==> src/rtl/hazard_scoreboard_pkg.sv <==
// Shared defaults and helpers for the load-use hazard scoreboard.
//   DEF_REG_AW   : default register-address width
//   DEF_LOAD_LAT : default load-to-forward latency in cycles
//   DEF_CNT_W    : default stall statistics counter width
//   clog2()      : ceiling log2, used to size the per-register countdown
package hazard_scoreboard_pkg;

  localparam int unsigned DEF_REG_AW   = 4;
  localparam int unsigned DEF_LOAD_LAT = 2;
  localparam int unsigned DEF_CNT_W    = 16;

  // Smallest r with 2**r >= v (returns 0 for v <= 1).
  function automatic int unsigned clog2(input int unsigned v);
    int unsigned r;
    r = 0;
    for (int unsigned i = 0; i < 32; i++) begin
      if ((64'd1 << i) < 64'(v)) r = i + 1;
    end
    return r;
  endfunction

endpackage

==> src/rtl/hazard_sb_entry.sv <==
// One scoreboard entry: countdown of cycles until a load result is forwardable.
//   clk, rst_n : clock, async active-low reset
//   load       : a load targeting this register leaves Exe this cycle
//   freeze     : pipeline frozen; hold the count and ignore load
//   busy       : count is nonzero (load still in flight)
module hazard_sb_entry
  import hazard_scoreboard_pkg::*;
#(
  parameter int unsigned LOAD_LAT = DEF_LOAD_LAT
) (
  input  logic clk,
  input  logic rst_n,
  input  logic load,
  input  logic freeze,
  output logic busy
);

  localparam int unsigned CW = clog2(LOAD_LAT + 1);

  logic [CW-1:0] r_cnt;

  // A new load overrides the running count; zero never wraps.
  always_ff @(posedge clk or negedge rst_n) begin
    if (!rst_n) begin
      r_cnt <= '0;
    end else if (!freeze) begin
      if (load) begin
        r_cnt <= CW'(LOAD_LAT);
      end else if (r_cnt != '0) begin
        r_cnt <= r_cnt - CW'(1);
      end
    end
  end

  assign busy = (r_cnt != '0);

endmodule

==> src/rtl/hazard_scoreboard.sv <==
// Load-use hazard detector for a decode stage.
//   clk, rst_n         : clock, async active-low reset
//   src_addr, src_re   : decode source operands and their read enables
//   dec_valid, flush   : decode has a valid instruction / it is being squashed
//   ld_issue, ld_dst   : load in Exe this cycle and its destination register
//   mem_busy           : pipeline frozen; scoreboard and statistics hold
//   nop_mux            : inject NOP into Exe (combinational)
//   f_reg_hold, pc_hold: hold fetch/decode register and PC (combinational)
//   pending            : per-register load-in-flight flags
//   stall_cnt          : saturating count of hazard stall cycles
module hazard_scoreboard
  import hazard_scoreboard_pkg::*;
#(
  parameter int unsigned REG_AW   = DEF_REG_AW,
  parameter int unsigned NUM_SRC  = 2,
  parameter int unsigned LOAD_LAT = DEF_LOAD_LAT,
  parameter int unsigned CNT_W    = DEF_CNT_W
) (
  input  logic                      clk,
  input  logic                      rst_n,
  input  logic [NUM_SRC*REG_AW-1:0] src_addr,
  input  logic [NUM_SRC-1:0]        src_re,
  input  logic                      dec_valid,
  input  logic                      flush,
  input  logic                      ld_issue,
  input  logic [REG_AW-1:0]         ld_dst,
  input  logic                      mem_busy,
  output logic                      nop_mux,
  output logic                      f_reg_hold,
  output logic                      pc_hold,
  output logic [(2**REG_AW)-1:0]    pending,
  output logic [CNT_W-1:0]          stall_cnt
);

  localparam int unsigned NUM_REGS = 2 ** REG_AW;

  logic [NUM_REGS-1:0] w_busy;
  logic [NUM_SRC-1:0]  w_op_haz;
  logic                w_stall;
  logic [CNT_W-1:0]    r_stall_cnt;

  // Per-register countdowns; mem_busy freezes every entry.
  for (genvar r = 0; r < NUM_REGS; r++) begin : g_entry
    logic w_load;
    assign w_load = ld_issue && (ld_dst == REG_AW'(r));

    hazard_sb_entry #(
      .LOAD_LAT (LOAD_LAT)
    ) u_entry (
      .clk    (clk),
      .rst_n  (rst_n),
      .load   (w_load),
      .freeze (mem_busy),
      .busy   (w_busy[r])
    );
  end

  // Operand hazard: load in flight, or load-use against the load now in Exe.
  for (genvar i = 0; i < NUM_SRC; i++) begin : g_src
    logic [REG_AW-1:0] w_addr;
    assign w_addr      = src_addr[i*REG_AW +: REG_AW];
    assign w_op_haz[i] = src_re[i] && (w_busy[w_addr] || (ld_issue && (w_addr == ld_dst)));
  end

  assign w_stall    = (|w_op_haz) && dec_valid && !flush;
  assign f_reg_hold = w_stall;
  assign pc_hold    = w_stall;
  assign nop_mux    = w_stall || flush;
  assign pending    = w_busy;

  // Stall statistics: frozen cycles are not counted; saturates at all-ones.
  always_ff @(posedge clk or negedge rst_n) begin
    if (!rst_n) begin
      r_stall_cnt <= '0;
    end else if (w_stall && !mem_busy && (r_stall_cnt != '1)) begin
      r_stall_cnt <= r_stall_cnt + CNT_W'(1);
    end
  end

  assign stall_cnt = r_stall_cnt;

endmodule
==> config.mk <==
export PLATFORM = asap7
export DESIGN_NAME = hazard_scoreboard
export DESIGN_NICKNAME = d
export VERILOG_FILES = /design/src/rtl/hazard_scoreboard_pkg.sv /design/src/rtl/hazard_sb_entry.sv /design/src/rtl/hazard_scoreboard.sv
export SDC_FILE = /design/constraint.sdc
export NUM_CORES = 1
export LEC_CHECK = 0
export ABC_AREA = 1
export BUFFER_PORTS_ARGS = -buffer_cell BUFx2_ASAP7_75t_R
export CORE_AREA = 1 1 22.8 12.2
export CORNER = WC
export CTS_BUF_LIST = BUFx8_ASAP7_75t_R
export CTS_CLUSTER_DIAMETER = 8
export CTS_CLUSTER_SIZE = 25
export DETAILED_ROUTE_END_ITERATION = 8
export DIE_AREA = 0 0 23.8 13.2
export GPL_TIMING_DRIVEN = 0
export HOLD_SLACK_MARGIN = 3.0
export PLACE_DENSITY_LB_ADDON = 0.1
export REMOVE_ABC_BUFFERS = 1
export SYNTH_ARGS = -nofsm -noshare
export SYNTH_HDL_FRONTEND = slang
export SYNTH_SLANG_ARGS = --single-unit
export TNS_END_PERCENT = 10
==> constraint.sdc <==
# times in ps, capacitances in fF
create_clock -name clk -period 952 [get_ports clk]
set_input_delay 0 -clock clk [delete_from_list [all_inputs] [get_ports clk]]
set_output_delay 0 -clock clk [all_outputs]
set_load 1 [all_outputs]
==> asap7_excerpts/config.mk <==
# From asap7/config.mk (excerpt)
# The design's config.mk overrides what is set with ?=.
export DONT_USE_CELLS          = *x1p*_ASAP7* *xp*_ASAP7*
export DONT_USE_CELLS          += SDF* ICG*
export IO_PLACER_H             ?= M4
export IO_PLACER_V             ?= M5
export MIN_ROUTING_LAYER       ?= M2
export MIN_CLK_ROUTING_LAYER   ?= M4
export MAX_ROUTING_LAYER       ?= M7
==> asap7_excerpts/tech.lef <==
# From asap7/lef/asap7_tech_1x_201209.lef (excerpt)
LAYER M1
  TYPE ROUTING ;
  DIRECTION VERTICAL ;
  PITCH 0.036 ;
  WIDTH 0.018 ;
END M1
LAYER M2
  TYPE ROUTING ;
  DIRECTION HORIZONTAL ;
  WIDTH 0.018 ;
  PITCH 0.045 0.036 ;
END M2
LAYER M3
  TYPE ROUTING ;
  DIRECTION VERTICAL ;
  PITCH 0.036 ;
  WIDTH 0.018 ;
END M3
LAYER M4
  TYPE ROUTING ;
  DIRECTION HORIZONTAL ;
  PITCH 0.048 ;
  WIDTH 0.024 ;
END M4
LAYER M5
  TYPE ROUTING ;
  DIRECTION VERTICAL ;
  PITCH 0.048 ;
  WIDTH 0.024 ;
END M5
LAYER M6
  TYPE ROUTING ;
  DIRECTION HORIZONTAL ;
  PITCH 0.064 ;
  WIDTH 0.032 ;
END M6
LAYER M7
  TYPE ROUTING ;
  DIRECTION VERTICAL ;
  PITCH 0.064 ;
  WIDTH 0.032 ;
  TYPE ROUTING ;
  DIRECTION VERTICAL ;
END M7
# From asap7/lef/asap7sc7p5t_28_R_1x_220121a.lef (excerpt)
SITE asap7sc7p5t
  CLASS CORE ;
  SIZE 0.054 BY 0.270 ;
END asap7sc7p5t
==> asap7_excerpts/setRC.tcl <==
# From asap7/setRC.tcl (excerpt)
# Resistance in kohm and capacitance in fF, per um of wire. Final timing uses extracted values instead.
set_layer_rc -layer M2 -resistance 4.62311E-02 -capacitance 1.84542E-01
set_layer_rc -layer M3 -resistance 3.63251E-02 -capacitance 1.53955E-01
set_layer_rc -layer M4 -resistance 2.03083E-02 -capacitance 1.89434E-01
set_layer_rc -layer M5 -resistance 1.93005E-02 -capacitance 1.71593E-01
set_layer_rc -layer M6 -resistance 1.18619E-02 -capacitance 1.76146E-01
set_layer_rc -layer M7 -resistance 1.25311E-02 -capacitance 1.47030E-01
set_wire_rc -signal -resistance 3.23151E-02 -capacitance 1.73323E-01
set_wire_rc -clock -resistance 5.13971E-02 -capacitance 1.44549E-01
==> asap7_excerpts/cells.lib <==
/* Excerpt of the cell library that the flow read, with its values unchanged. It holds, for a
   selection of cell families, the type with the most total area after synthesis of the first run.
   Some cells of the worst setup path after synthesis of the first run are included. Some of that
   path's arcs have their delay table, in full. Further tables are examples, with their first few
   index points only. Units and nominal conditions, the same in each file, are given once. Other
   cells, attributes and tables are omitted. */
/* asap7/lib/NLDM/asap7sc7p5t_AO_RVT_SS_nldm_211120.lib.gz */
library (asap7sc7p5t_AO_RVT_SS_nldm_211120) {
  delay_model : table_lookup;
  capacitive_load_unit (1,ff);
  leakage_power_unit : "1pW";
  time_unit : "1ps";
  voltage_unit : "1V";
  nom_temperature : 100;
  nom_voltage : 0.63;
  operating_conditions (PVT_0P63V_100C) {
    process : 1;
    temperature : 100;
    voltage : 0.63;
  }
  cell (AOI21x1_ASAP7_75t_R) {
    area : 0.11664;
    leakage_power () {
      value : 1808.77;
    }
    pin (Y) {
      direction : output;
      function : "(!A1 * !B) + (!A2 * !B)";
    }
    pin (A1) {
      direction : input;
      capacitance : 1.02945;
    }
    pin (A2) {
      direction : input;
      capacitance : 0.885352;
    }
    pin (B) {
      direction : input;
      capacitance : 1.06635;
    }
  }
}
/* asap7/lib/NLDM/asap7sc7p5t_INVBUF_RVT_SS_nldm_220122.lib.gz */
library (asap7sc7p5t_INVBUF_RVT_SS_nldm_211120) {
  lu_table_template (delay_template_7x7_x1) {
    variable_1 : input_net_transition;
    variable_2 : total_output_net_capacitance;
  }
  cell (BUFx6f_ASAP7_75t_R) {
    area : 0.1458;
    pin (Y) {
      direction : output;
      function : "A";
      timing () {
        related_pin : "A";
        timing_sense : positive_unate;
        timing_type : combinational;
        cell_rise (delay_template_7x7_x1) {
          index_1 ("5, 10, 20, 40, 80, 160, 320");
          index_2 ("2.88, 5.76, 11.52, 23.04, 46.08, 92.16, 184.32");
          values ( \
            "20.5335, 24.3213, 31.0418, 43.7513, 68.6791, 118.332, 217.476", \
            "22.4354, 26.2877, 32.9521, 45.683, 70.6435, 120.283, 219.439", \
            "26.0903, 29.8465, 36.5101, 49.2132, 74.2049, 123.891, 223.056", \
            "32.6793, 36.4116, 43.1712, 55.8653, 80.8319, 130.511, 229.672", \
            "41.9632, 45.89, 52.7456, 65.4894, 90.5078, 140.126, 239.295", \
            "55.0518, 59.2984, 66.3618, 79.146, 104.113, 153.693, 252.871", \
            "72.2747, 77.3622, 84.9622, 97.9026, 122.668, 172.183, 271.924" \
          );
        }
      }
    }
    pin (A) {
      direction : input;
      capacitance : 1.11924;
    }
  }
}
/* asap7/lib/NLDM/asap7sc7p5t_OA_RVT_SS_nldm_211120.lib.gz */
library (asap7sc7p5t_OA_RVT_SS_nldm_211120) {
  lu_table_template (delay_template_7x7_x1) {
    variable_1 : input_net_transition;
    variable_2 : total_output_net_capacitance;
  }
  power_lut_template (power_template_7x7_x1) {
    variable_1 : input_transition_time;
    variable_2 : total_output_net_capacitance;
  }
  cell (OAI21x1_ASAP7_75t_R) {
    area : 0.11664;
    leakage_power () {
      value : 1909.21;
    }
    pin (Y) {
      direction : output;
      function : "(!A1 * !A2) + (!B)";
      timing () {
        related_pin : "A1";
        timing_sense : negative_unate;
        timing_type : combinational;
        cell_fall (delay_template_7x7_x1) {
          index_1 ("5, 10, 20, 40, 80, 160, 320");
          index_2 ("0.72, 1.44, 2.88, 5.76, 11.52, 23.04, 46.08");
          values ( \
            "10.7625, 14.0003, 20.3536, 32.9316, 58.0303, 108.173, 208.434", \
            "12.0554, 15.3365, 21.7456, 34.3535, 59.4565, 109.616, 209.887", \
            "14.4147, 17.9204, 24.3574, 37.0268, 62.2047, 112.372, 212.595", \
            "17.9391, 22.0894, 29.4123, 42.3568, 67.5714, 117.476, 217.801", \
            "23.0167, 28.4098, 37.3755, 52.2025, 78.2571, 128.292, 228.581", \
            "29.6326, 37.0388, 48.958, 67.7813, 97.8503, 150.134, 250.372", \
            "37.9143, 48.3251, 64.6455, 89.9423, 128.052, 189.172, 294.402" \
          );
        }
      }
      internal_power () {
        related_pin : "B";
        when : "(!A1 * A2)";
        rise_power (power_template_7x7_x1) {
          index_1 ("5, 10");
          index_2 ("0.72, 1.44");
          values ( \
            "0.260313, 0.26357", \
            "0.255686, 0.258936" \
          );
        }
      }
    }
    pin (A1) {
      direction : input;
      capacitance : 1.02824;
    }
    pin (A2) {
      direction : input;
      capacitance : 0.874367;
    }
    pin (B) {
      direction : input;
      capacitance : 1.16756;
    }
  }
}
/* asap7/lib/NLDM/asap7sc7p5t_SEQ_RVT_SS_nldm_220123.lib */
library (asap7sc7p5t_SEQ_RVT_SS_nldm_220123) {
  power_lut_template (passive_power_template_7x1) {
    variable_1 : input_transition_time;
  }
  cell (DFFASRHQNx1_ASAP7_75t_R) {
    area : 0.37908;
    leakage_power () {
      value : 4004.39;
    }
    pin (QN) {
      direction : output;
      function : "IQN";
    }
    pin (CLK) {
      direction : input;
      capacitance : 0.433982;
      internal_power () {
        when : "(!D * !RESETN * !SETN * !QN)";
        rise_power (passive_power_template_7x1) {
          index_1 ("5, 10, 20");
          values ( \
            "0.212268, 0.210696, 0.208206" \
          );
        }
      }
    }
    pin (D) {
      direction : input;
      capacitance : 0.527811;
    }
    pin (RESETN) {
      direction : input;
      capacitance : 0.704025;
    }
    pin (SETN) {
      direction : input;
      capacitance : 1.02641;
    }
    ff (IQN,IQNN) {
      clear : "!SETN";
      clocked_on : "CLK";
      next_state : "!D";
      preset : "!RESETN";
    }
  }
}
* Yosys cells after proc, flatten, opt, wreduce, memory -nomap -nowiden *
Index checks and enable logic that the tools add are counted.

word-level totals
  memories kept = 0
  input bits = 20
  bits in writable memories = 0
  bits in latches = 0
  output and inout port bits = 35
  register bits after elaboration = 48
  word-level logic and storage cells = 170
  memory bits (read-only) = 0

cells by class
  magnitude comparators = 2
  mux-type cells = 36
  div/mod/pow operators = 0
  equal/unequal tests = 18
  shift-type cells = 0
  bitwise gates (word level) = 1
  $add $sub $neg = 17
  multipliers = 0
  reductions and logical operators = 79

operator list
  cell                                                                           count
  2-bit 2-to-1 mux                                                               32
  2-bit nonzero test                                                             32
  4-bit == test (second input constant)                                          8
  2-bit AND reduction                                                            16
  2-bit by 1-bit subtractor with 2-bit output (second input constant)            16
  1-bit logical AND                                                              24
  16-bit by 1-bit adder with 16-bit output (second input constant)               1
  4-bit by 3-bit == test with 1-bit output (second input constant)               4
  16-bit inequality test (second input constant)                                 1
  4-bit by 5-bit less-than comparator with 1-bit output (second input constant)  2
  1-bit binary-select mux with 4-bit select                                      2
  4-bit by 2-bit == test with 1-bit output (second input constant)               2
  4-bit == test                                                                  2
  4-bit by 1-bit == test with 1-bit output (second input constant)               1
  4-bit logical NOT                                                              1
  1-bit logical OR                                                               3
  1-bit logical NOT                                                              2
  1-bit 2-to-1 mux                                                               2
  2-bit OR reduction                                                             1
  1-bit inverter                                                                 1

* Depth between registers and ports, before layout *
Gate-level depths: netlist of the first run.

  word-level depth = 10
  depth in mapped cells = 13
  gate-level depth less buffers = 11

* Hierarchy *
Synthesis of the first run repeated with hierarchy kept, for this count alone.

unflattened totals
  cell total of the unflattened synthesis = 507
  area total of the unflattened synthesis = 62.840 µm²

by module, submodules not included
  module             instances  area an instance (µm²)  cells each  sequential area each (µm²)
  hazard_scoreboard  1          34.146                  267         6.065
  hazard_sb_entry    16         1.793                   15          0.758

* Least setup slack after synthesis of the first run *
No wires, ideal clock.

  path kind = register to register
  start = register r_stall_cnt[0] (netlist: stall_cnt[0])
  end = register r_stall_cnt[12] (netlist: stall_cnt[12])
  period minus slack after synthesis = 498.8 ps
  library setup time = 36.4 ps
  path buffers = 1
  data arrival time = 462.3 ps
  slack = 453.2 ps
  data required time = 915.6 ps
  stages on the path, launching flop included = 12
  cells stage by stage = DFFASRHQNx1 NOR2x1 NAND2x1 NOR2x1 NAND2x1 NOR2x1 AND2x2 NAND2x1 OAI21x1 BUFx6f OAI21x1 OAI21x1

on the way
  word-level cells in the longest chain between the ends = 2
  elaborated cells on any way between the ends = 3
  classes of those cells = 1 x add/sub; 1 x eq/ne; 1 x reduce/logical

ends and longest elaborated chain
  what                                                                                              RTL line                 RTL
  start: declaration                                                                                hazard_scoreboard.sv:40  logic [CNT_W-1:0] r_stall_cnt;
  start signal: assignment                                                                          hazard_scoreboard.sv:76  r_stall_cnt <= r_stall_cnt + CNT_W'(1);
  parallel branches: the longest is 2 deep, another holds 16-bit by 1-bit adder with 16-bit output  n/a

Several ways; the timed one is not identified.
A chain may end at the register's enable or synchronous reset.

* Worst setup path after layout of the first run *
  start = register r_stall_cnt[0] (netlist: stall_cnt[0])
  end = register r_stall_cnt[0] (netlist: stall_cnt[0])

The elaborated chain is that of the path after synthesis.

* Use of the excerpt's cells after synthesis of the first run *
cells by type
  cell              count  area (µm²)
  DFFASRHQNx1       48     18.196
  OAI21x1           68     7.932
  AOI21x1           40     4.666
  BUFx6f            5      0.729
  other types (24)  271    24.494
  total             432    56.016

* Slew, load and delay along the worst setup path after synthesis of the first run *
No wires, ideal clock.

start of the path
  path kind = register to register
  clock arrival at the launching flip-flop = 0.0 ps

arc by arc
  cell         pins       transitions   input transition (ps)  load capacitance (fF)  arc delay (ps)  arrival at the output (ps)
  DFFASRHQNx1  CLK to QN  rise to fall  0.0                    3.55                   106.8           106.8
  NOR2x1       A to Y     fall to rise  66.4                   1.71                   34.0            140.8
  NAND2x1      B to Y     rise to fall  41.1                   2.27                   27.5            168.2
  NOR2x1       A to Y     fall to rise  31.9                   1.71                   27.7            196.0
  NAND2x1      B to Y     rise to fall  33.7                   1.80                   22.8            218.8
  NOR2x1       B to Y     fall to rise  26.9                   1.82                   25.7            244.5
  AND2x2       B to Y     rise to rise  36.9                   3.15                   44.8            289.3
  NAND2x1      B to Y     rise to fall  30.9                   2.72                   26.6            316.0
  OAI21x1      A2 to Y    fall to rise  33.2                   6.26                   57.6            373.5
  BUFx6f       A to Y     rise to rise  101.5                  10.28                  54.9            428.5
  OAI21x1      A1 to Y    rise to fall  32.9                   1.17                   19.1            447.6
  OAI21x1      B to Y     fall to rise  32.4                   0.53                   14.8            462.3

end of the path
  data arrival time = 462.3 ps
  data required time = 915.6 ps
  slack = 453.2 ps

==> impl_metrics.csv, run 1 <==
group,metric,value,unit
finish,utilization,26.4,%
floorplanning,dieArea,314,um^2
timing,period_share,63.4,%
power,p_leak,643,nW
synth,postSynth.asyncResetShare,100,%
timing,finalClockSkew,5.00,ps
floorplanning,die_w,23.8,um
power,power.share.combinational,38.9,%
hold_path,hold_class,"in2reg",
global_routing,grt_pass1_vias,3701,
critical_path,reg2reg_to,"stall_cnt[0]$_DFFE_PN0P_",
critical_path,rrSetupSlack,349,ps
placed_design,dp_cells,579,
run_status,run_status,"completed",
synth,synth_flop_cell,"DFFASRHQNx1",
critical_path,cp.required,996,ps
critical_path,cp.arrival,647,ps
finish,fin_cells,595,
clock_tree,cts_buffers,5,
synth,yosys.area.top_type_share,32.5,%
placed_design,port_buffers,54,
power,p_per_area,1990,nW/um^2
clock_tree,path_clk_slew,26,ps
timing,rsz0062_at_grt,"no",
drt,routed_wl,1410,um
placed_design,dp_slack,332,ps
drt,vias,4070,
clock_tree,ctsLongestPathBuffers,2,
hold_path,min-delay-start,"mem_busy",
hold_path,holdPathStages,5,
synth,synthTopCellsByArea,"DFFASRHQNx1 (32%), OAI21x1 (14%), AOI21x1 (8.3%), NAND2x1 (7.3%), INVx1 (4.6%)",
global_routing,grt_max_degree,26,
placed_design,gp_congestion,0.524,
power,ir_drop,0.649,mV
synth,synth.most_common_cell,"OAI21x1",
synth,yosysSeqAreaShare,32.5,%
finish,layout-drive-gt1-share,21.1,%
synth,ys_ff_latch,48,
floorplanning,ioPinCount,55,
synth,syn_inst,432,
drt,wl_per_cell,2.37,um
critical_path,timing.rr.start,"stall_cnt[0]$_DFFE_PN0P_",
timing,relSlewSlack,8.52,%
timing,fin_ws,349,ps
power,clkPwrFrac,28.1,%
clock_tree,cts_setup_buffers,0,
global_routing,grt_pass1_wl,2120,um
critical_path,r2r_cells,10,
floorplanning,start_util,23.3,%
timing,tightest_slew,293,ps
critical_path,cp_max_fo,15,
synth,synth_warnings,1,
drt,dr.first_iter.drc_count,74,
clock_tree,clock-sinks,48,
global_routing,grt_usage,5.61,%
synth,syn-cell-area,56.0,um^2
drt,drt-pass1-iter-count,3,
timing,hold_ws,13.5,ps
synth,synth_common_cells,"OAI21x1 (68), INVx1 (59), DFFASRHQNx1 (48)",
floorplanning,die_height,13.2,um
clock_tree,tritoncts,"built",
clock_tree,clk_latency,74,ps
floorplanning,core,241,um^2
power,switchingPower,0.0490,mW
timing,setup_viol,0,
timing,max_freq,1.66,GHz
global_routing,gr-total-overflow,0,
drt,ant_nets,0,
critical_path,critPathKind,"reg2reg",
critical_path,setup.worst_path.start_class,"flop",
power,seq_power_share,33.0,%
power,switching_share,38.7,%
synth,syn_area_per_cell,0.130,um^2
drt,drc,0,
finish,areaGrowthSynthToFinish,13.4,%
timing,drv_slew,0,
flow_run,maxCapViolCount,0,
hold_path,hold_end,"stall_cnt[0]$_DFFE_PN0P_",
critical_path,end_kind,"flop",
clock_tree,clockRootBuffer,"BUFx8",
drt,avgViaCountPerCell,6.84,
finish,final_nets,533,
floorplanning,num_rows,41,
finish,antenna-diode-count,0,
clock_tree,ctsHtreeMaxLevel,2,
synth,synth.distinct_cells,28,
placed_design,dp_hpwl,1100,um
timing,tns,0,ps
timing,min_period,603,ps
synth,synth_area_leader_cell,"DFFASRHQNx1",
timing,hold_violations,0,
power,power.internal,0.0770,mW
==> what timing repair did <==
action	CTS	global route
gates resized for setup	0	0
hold buffers	9	0
hold endpoints to repair	25	0
endpoints found under the setup margin	0	0
==> logic make-up after synthesis <==
group / count (synthesis) / synth area share [%]
flip-flops: 48 / 32.5
other: 1 / 0.0781
AO/OA/AOI/OAI: 128 / 27.1
buffers and inverters: 102 / 11.3
XOR/XNOR: 19 / 5.44
AND/OR/NAND/NOR: 134 / 23.6
==> power by group through the flow <==
stage,clock (mW),sequential (mW),combinational (mW)
after floorplan,0,0.0419,0.0351
after global placement,0,0.0427,0.0489
after detailed placement,0,0.0426,0.0494
after CTS,0.0372,0.0419,0.0499
after global routing,0.0388,0.0423,0.0528
final,0.0356,0.0418,0.0492
==> layout make-up <==
type	count	area (um^2)
Clock buffer	7	1.22
Sequential cell	48	18.2
Tap cell	82	2.39
Fill cell	1112	177
Timing Repair Buffer	65	5.25
Tie cell	48	2.10
Inverter	64	2.90
Multi-Input combinational cell	281	31.5
==> worst max-delay path by stage <==
stage / start / to / slack (ps)
global placement: mem_busy / stall_cnt[12]$_DFFE_PN0P_ / 203
floorplan: mem_busy / stall_cnt[10]$_DFFE_PN0P_ / 396
CTS: stall_cnt[0]$_DFFE_PN0P_ / stall_cnt[13]$_DFFE_PN0P_ / 345
detailed placement: src_addr[0] / stall_cnt[10]$_DFFE_PN0P_ / 332
finish: stall_cnt[0]$_DFFE_PN0P_ / stall_cnt[0]$_DFFE_PN0P_ / 349
global route: stall_cnt[0]$_DFFE_PN0P_ / stall_cnt[0]$_DFFE_PN0P_ / 307
==> through the flow <==
step	power, mW	instance area (um^2)
after floorplan	0.0770	54.6
after global placement	0.0915	61.0
after detailed placement	0.0919	61.6
after CTS	0.129	63.5
after global routing	0.134	63.5
final	0.127	63.5
==> layout by cell type, fill, tap and decap left out, types with 19 or more instances in the layout <==
master and count:
AND3x1 22, AOI21x1 40, TIEHIx1 48, DFFASRHQNx1 48
INVx1 58, NOR2x1 19, NAND2x1 47, BUFx2 62
OAI21x1 68
==> state kept, by name (all words and copies together) (netlist names) <==
name,cells
g_entry.u_entry.r_cnt,32
stall_cnt,16
==> critical path, stage by stage, from the launching register on <==
cell         delay (ps)
DFFASRHQNx1         121
NOR2x1               38
NAND2x1              30
NOR2x1               35
NAND2x1              28
NOR2x1               30
AND2x2               48
NAND2x1              31
OAI21x1             140
OAI21x1              41
NAND2x1              30
==> metal layers <==
layer	GRT usage (%)	up-vias	wire (um)
M7	0	-	0
M6	0	0	0
M5	1.60	0	51
M4	1.85	58	71
M3	8.59	158	553
M2	15.8	2343	735
M1	-	1511	-
Power figures use the tool's default switching activity.
==> inputs of run 2 (changes only) <==
- clock period: 952 -> 485 ps (I/O delays scaled with it)
==> run 2 against run 1 <==
Effect of this change: register-to-register slack lost 330 ps; combinational power up 110%; first-iteration DRC count is 27% higher; via count up 4.2%; total power is 100% higher; cell count grew 6.9%; setup slack got worse by 330 ps.
==> impl_metrics.csv, run 2 (synthesized netlist as in run 1, its figures left out) <==
group,metric,value,unit
run_status,run_status,"completed",
critical_path,cp_max_fo,4,
clock_tree,ctsLongestPathBuffers,2,
drt,avgViaCountPerCell,6.67,
global_routing,gr-total-overflow,0,
power,p_total,0.254,mW
clock_tree,cts_buffers,5,
global_routing,grt_max_degree,26,
hold_path,hold_class,"in2reg",
timing,fin_ws,21.0,ps
timing,setup_viol,0,
timing,hold_ws,11.2,ps
timing,tns,0,ps
timing,drv_slew,0,
finish,top_register,"g_entry.u_entry.r_cnt",
finish,layout-drive-gt1-share,28.0,%
clock_tree,clockRootBuffer,"BUFx8",
global_routing,grt_usage,5.68,%
floorplanning,core,241,um^2
critical_path,r2r_cells,11,
floorplanning,num_rows,41,
timing,finalClockSkew,5.17,ps
finish,utilization,28.1,%
finish,final_cell_mix,"BUFx2 (84), OAI21x1 (68), INVx1 (58)",
critical_path,cp.required,485,ps
placed_design,port_buffers,54,
clock_tree,clk_latency,74,ps
drt,vias,4240,
critical_path,timing.rr.start,"g_entry[13].u_entry.r_cnt[0]$_DFFE_PN0P_",
power,p_per_area,3750,nW/um^2
drt,routed_wl,1440,um
floorplanning,dieArea,314,um^2
finish,layout_commonest_cell,"BUFx2",
timing,rsz0062_at_grt,"yes",
clock_tree,tritoncts,"built",
power,ir_drop,1.30,mV
flow_run,maxCapViolCount,0,
finish,antenna-diode-count,0,
hold_path,min-delay-start,"mem_busy",
critical_path,cp.arrival,464,ps
global_routing,grt_pass1_vias,3798,
critical_path,setup.worst_path.start_class,"flop",
floorplanning,die_w,23.8,um
critical_path,critPathKind,"reg2out",
clock_tree,ctsHtreeMaxLevel,2,
finish,fin_cells,636,
clock_tree,clock-sinks,48,
placed_design,dp_hpwl,1100,um
placed_design,gp_congestion,0.524,
timing,tightest_slew,169,ps
critical_path,rrSetupSlack,23,ps
drt,wl_per_cell,2.26,um
hold_path,holdPathStages,5,
floorplanning,start_util,23.3,%
floorplanning,die_height,13.2,um
critical_path,end_kind,"primary output",
timing,min_period,464,ps
power,p_leak,742,nW
placed_design,dp_cells,579,
timing,period_share,95.7,%
drt,drc,0,
clock_tree,path_clk_slew,26,ps
finish,final_nets,574,
timing,relSlewSlack,47.2,%
placed_design,dp_slack,-135,ps
timing,max_freq,2.16,GHz
placed_design,dpl_cell_area,61.6,um^2
drt,ant_nets,0,
global_routing,grt_pass1_wl,2150,um
drt,drt-pass1-iter-count,3,
drt,dr.first_iter.drc_count,94,
timing,hold_violations,0,
finish,largest_reg_flops,32,
critical_path,reg2reg_to,"stall_cnt[0]$_DFFE_PN0P_",
finish,post-route-cell-area,67.7,um^2
hold_path,hold_end,"stall_cnt[0]$_DFFE_PN0P_",
finish,areaGrowthSynthToFinish,20.9,%
floorplanning,ioPinCount,55,
[run 2: critical path, stage by stage (launching register included)]
cell	delay (ps)
DFFASRHQNx1	120
NAND2x1	51
AOI21x1	24
NAND2x1	35
AOI21x1	23
OAI21x1	23
NAND2x1	18
AOI21x1	22
OAI21x1	25
NAND2x1	20
BUFx2	29
[run 2: area by class of cell]
type,count,area [um^2]
Fill cell,1119,173
Multi-Input combinational cell,281,31.9
Sequential cell,48,18.2
Timing Repair Buffer,106,9.01
Inverter,64,2.92
Tap cell,82,2.39
Tie cell,48,2.10
Clock buffer,7,1.22
[run 2: per-layer routing]
| layer | vias to the layer above | routed length [um] | global-route usage [%] |
|---|---|---|---|
| M1 | 1593 | - | - |
| M2 | 2425 | 738 | 15.8 |
| M3 | 165 | 569 | 8.89 |
| M4 | 57 | 80 | 1.85 |
| M5 | 0 | 51 | 1.60 |
| M6 | 0 | 0 | 0 |
| M7 | - | 0 | 0 |
[run 2: repair_timing]
item | 4_1_cts | 5_1_grt
setup buffers | 21 | 22
pin swaps | 3 | 5
hold endpoints to repair | 25 | 0
cloned | 0 | 0
hold buffers | 7 | 0
endpoints found under the setup margin | 18 | 18
resized for setup | 6 | 4
[run 2: report_power, final]
group	total [mW]	switching, mW	leakage, nW	internal, mW
Clock	0.0695	0.0312	23.1	0.0383
Sequential	0.0800	0.00844	90.1	0.0715
Combinational	0.105	0.0580	629	0.0460
[run 2: worst max path at each step]
stage,start,endpoint,slack [ps],cells after the start
6_report,g_entry[13].u_entry.r_cnt[0]$_DFFE_PN0P_,nop_mux,21,10
5_1_grt,g_entry[13].u_entry.r_cnt[0]$_DFFE_PN0P_,nop_mux,-3,10
4_1_cts,g_entry[11].u_entry.r_cnt[1]$_DFFE_PN0P_,pc_hold,0.1,9
3_5_place_dp,src_addr[0],stall_cnt[10]$_DFFE_PN0P_,-135,11
3_3_place_gp,mem_busy,stall_cnt[12]$_DFFE_PN0P_,-264,5
2_1_floorplan,mem_busy,stall_cnt[10]$_DFFE_PN0P_,-71,4
==> inputs of run 3 (changes only) <==
- BUFFER_PORTS_ARGS: -buffer_cell BUFx2_ASAP7_75t_R -> not set
- CAP_MARGIN: not set -> 25
- DONT_BUFFER_PORTS: not set -> 1
- PLACE_DENSITY: not set -> 0.36
- PLACE_DENSITY_LB_ADDON: 0.1 -> not set
==> run 3 against run 2 <==
Effect of this change: critical path depth stayed put; critical endpoint is now stall_cnt[11]$_DFFE_PN0P_; routed wire length is 1.7% higher; critical path type is now reg2reg; maximum frequency fell by 2.0%; worst hold slack got worse by 4.2 ps.
==> impl_metrics.csv, run 3 (synthesized netlist as in run 1, its figures left out) <==
group,metric,value,unit
drt,vias,4042,
finish,top_register,"g_entry.u_entry.r_cnt",
power,p_total,0.237,mW
timing,fin_ws,11.6,ps
global_routing,use_m2,14.8,%
timing,finalClockSkew,3.95,ps
timing,hold_ws,7.01,ps
critical_path,cp.required,527,ps
finish,final_nets,534,
critical_path,reg2reg_to,"stall_cnt[11]$_DFFE_PN0P_",
drt,ant_nets,0,
floorplanning,die_height,13.2,um
finish,layout_commonest_cell,"OAI21x1",
critical_path,timing.rr.start,"stall_cnt[3]$_DFFE_PN0P_",
global_routing,grt_pass1_wl,2140,um
finish,final_cell_mix,"OAI21x1 (68), INVx1 (60), DFFASRHQNx1 (48), TIEHIx1 (48), BUFx2 (42)",
drt,dr.first_iter.drc_count,39,
clock_tree,clock-sinks,48,
critical_path,cp.arrival,515,ps
critical_path,rrSetupSlack,12,ps
finish,layout-drive-gt1-share,22.7,%
floorplanning,num_rows,41,
global_routing,grt_pass1_vias,3543,
clock_tree,clockRootBuffer,"BUFx8",
hold_path,min-delay-start,"ld_dst[3]",
critical_path,setup.worst_path.start_class,"flop",
global_routing,grt_busiest_layer,"M2",
critical_path,critPathKind,"reg2reg",
floorplanning,dieArea,314,um^2
placed_design,port_buffers,0,
floorplanning,start_util,23.3,%
timing,relSlewSlack,55.9,%
drt,avgViaCountPerCell,6.77,
global_routing,gr-total-overflow,0,
timing,period_share,97.6,%
clock_tree,cts_buffers,5,
drt,drt-pass1-iter-count,3,
timing,drv_slew,0,
timing,tns,0,ps
finish,areaGrowthSynthToFinish,15.9,%
floorplanning,core,241,um^2
run_status,run_status,"completed",
power,ir_drop,1.60,mV
hold_path,holdPathStages,3,
placed_design,dp_slack,-121,ps
floorplanning,die_w,23.8,um
critical_path,end_kind,"flop",
critical_path,r2r_cells,10,
finish,antenna-diode-count,0,
drt,drc,0,
global_routing,grt_max_degree,49,
timing,max_freq,2.11,GHz
critical_path,cp_max_fo,5,
drt,wl_per_cell,2.45,um
timing,tightest_slew,141,ps
global_routing,gr-usage-m4,2.46,%
placed_design,gp_congestion,0.527,
power,p_per_area,3640,nW/um^2
hold_path,hold_class,"in2reg",
floorplanning,ioPinCount,55,
drt,routed_wl,1460,um
clock_tree,clk_latency,72,ps
finish,utilization,27.0,%
global_routing,grt_use_m3,8.76,%
finish,largest_reg_flops,32,
hold_path,hold_end,"g_entry[8].u_entry.r_cnt[1]$_DFFE_PN0P_",
timing,min_period,473,ps
clock_tree,tritoncts,"built",
timing,setup_viol,0,
placed_design,dp_hpwl,1070,um
clock_tree,ctsHtreeMaxLevel,2,
global_routing,grt_usage,5.66,%
timing,rsz0062_at_grt,"yes",
clock_tree,ctsLongestPathBuffers,2,
flow_run,maxCapViolCount,0,
power,p_leak,682,nW
clock_tree,path_clk_slew,27,ps
timing,hold_violations,0,
## run 3: changes by cell type in the layout (fill, tap and decap cells not counted)
cell	change
NAND2x2	+3
BUFx8	+1
BUFx2	-42
BUFx6f	+2
BUFx16f	-1
INVx2	+1
INVx1	+2
INVx3	-1
NAND2x1	-3
BUFx5	-1
## run 3: repair_timing
item                       in CTS  in global routing
pin swaps                       3                 32
setup endpoints to repair      16                 16
setup buffers                  20                 24
cloned                          1                  0
hold endpoints to repair       94                  1
hold buffers                   18                  2
## run 3: critical path, cell delays in order, from the launching register on
cell         delay, ps
DFFASRHQNx1        103
OR4x1               67
NOR2x1              28
NAND2x1             26
NOR2x1              33
AND2x4              43
NAND2x2             20
OAI21x1             41
BUFx6f              44
OAI21x1             18
OAI21x1             16
## run 3: worst max path at each step
stage	startpoint	endpoint	slack [ps]	depth (start not counted)
global placement	mem_busy	stall_cnt[12]$_DFFE_PN0P_	-230	4
floorplan	mem_busy	stall_cnt[10]$_DFFE_PN0P_	-71	4
detailed placement	stall_cnt[0]$_DFFE_PN0P_	stall_cnt[11]$_DFFE_PN0P_	-121	10
CTS	stall_cnt[5]$_DFFE_PN0P_	stall_cnt[12]$_DFFE_PN0P_	-0.3	10
global route	stall_cnt[3]$_DFFE_PN0P_	stall_cnt[12]$_DFFE_PN0P_	-7	10
finish	stall_cnt[3]$_DFFE_PN0P_	stall_cnt[11]$_DFFE_PN0P_	12	10
## run 3: cell type report
| class | count | area (um^2) |
|---|---|---|
| Fill cell | 1118 | 176 |
| Multi-Input combinational cell | 281 | 32.0 |
| Sequential cell | 48 | 18.2 |
| Timing Repair Buffer | 66 | 6.15 |
| Inverter | 64 | 2.90 |
| Tap cell | 82 | 2.39 |
| Tie cell | 48 | 2.10 |
| Clock buffer | 6 | 1.05 |
| Clock inverter | 2 | 0.0875 |
## run 3: per-stage QoR
stage | cells | area [um^2]
6_report | 597 | 64.9
5_1_grt | 597 | 64.9
3_5_place_dp | 524 | 57.4
4_1_cts | 571 | 62.7
2_1_floorplan | 441 | 54.6
3_3_place_gp | 523 | 57.0
## run 3: power breakdown
part           switching, mW  internal, mW
clock network         0.0324        0.0336
registers            0.00873        0.0715
logic                 0.0520        0.0378
total                 0.0931         0.143
## run 3: layer usage
metal  up-vias  wire length (um)
M1        1514                 -
M2        2304               709
M3         157               578
M4          63                94
M5           4                81
M6           0                 0
M7           -                 0
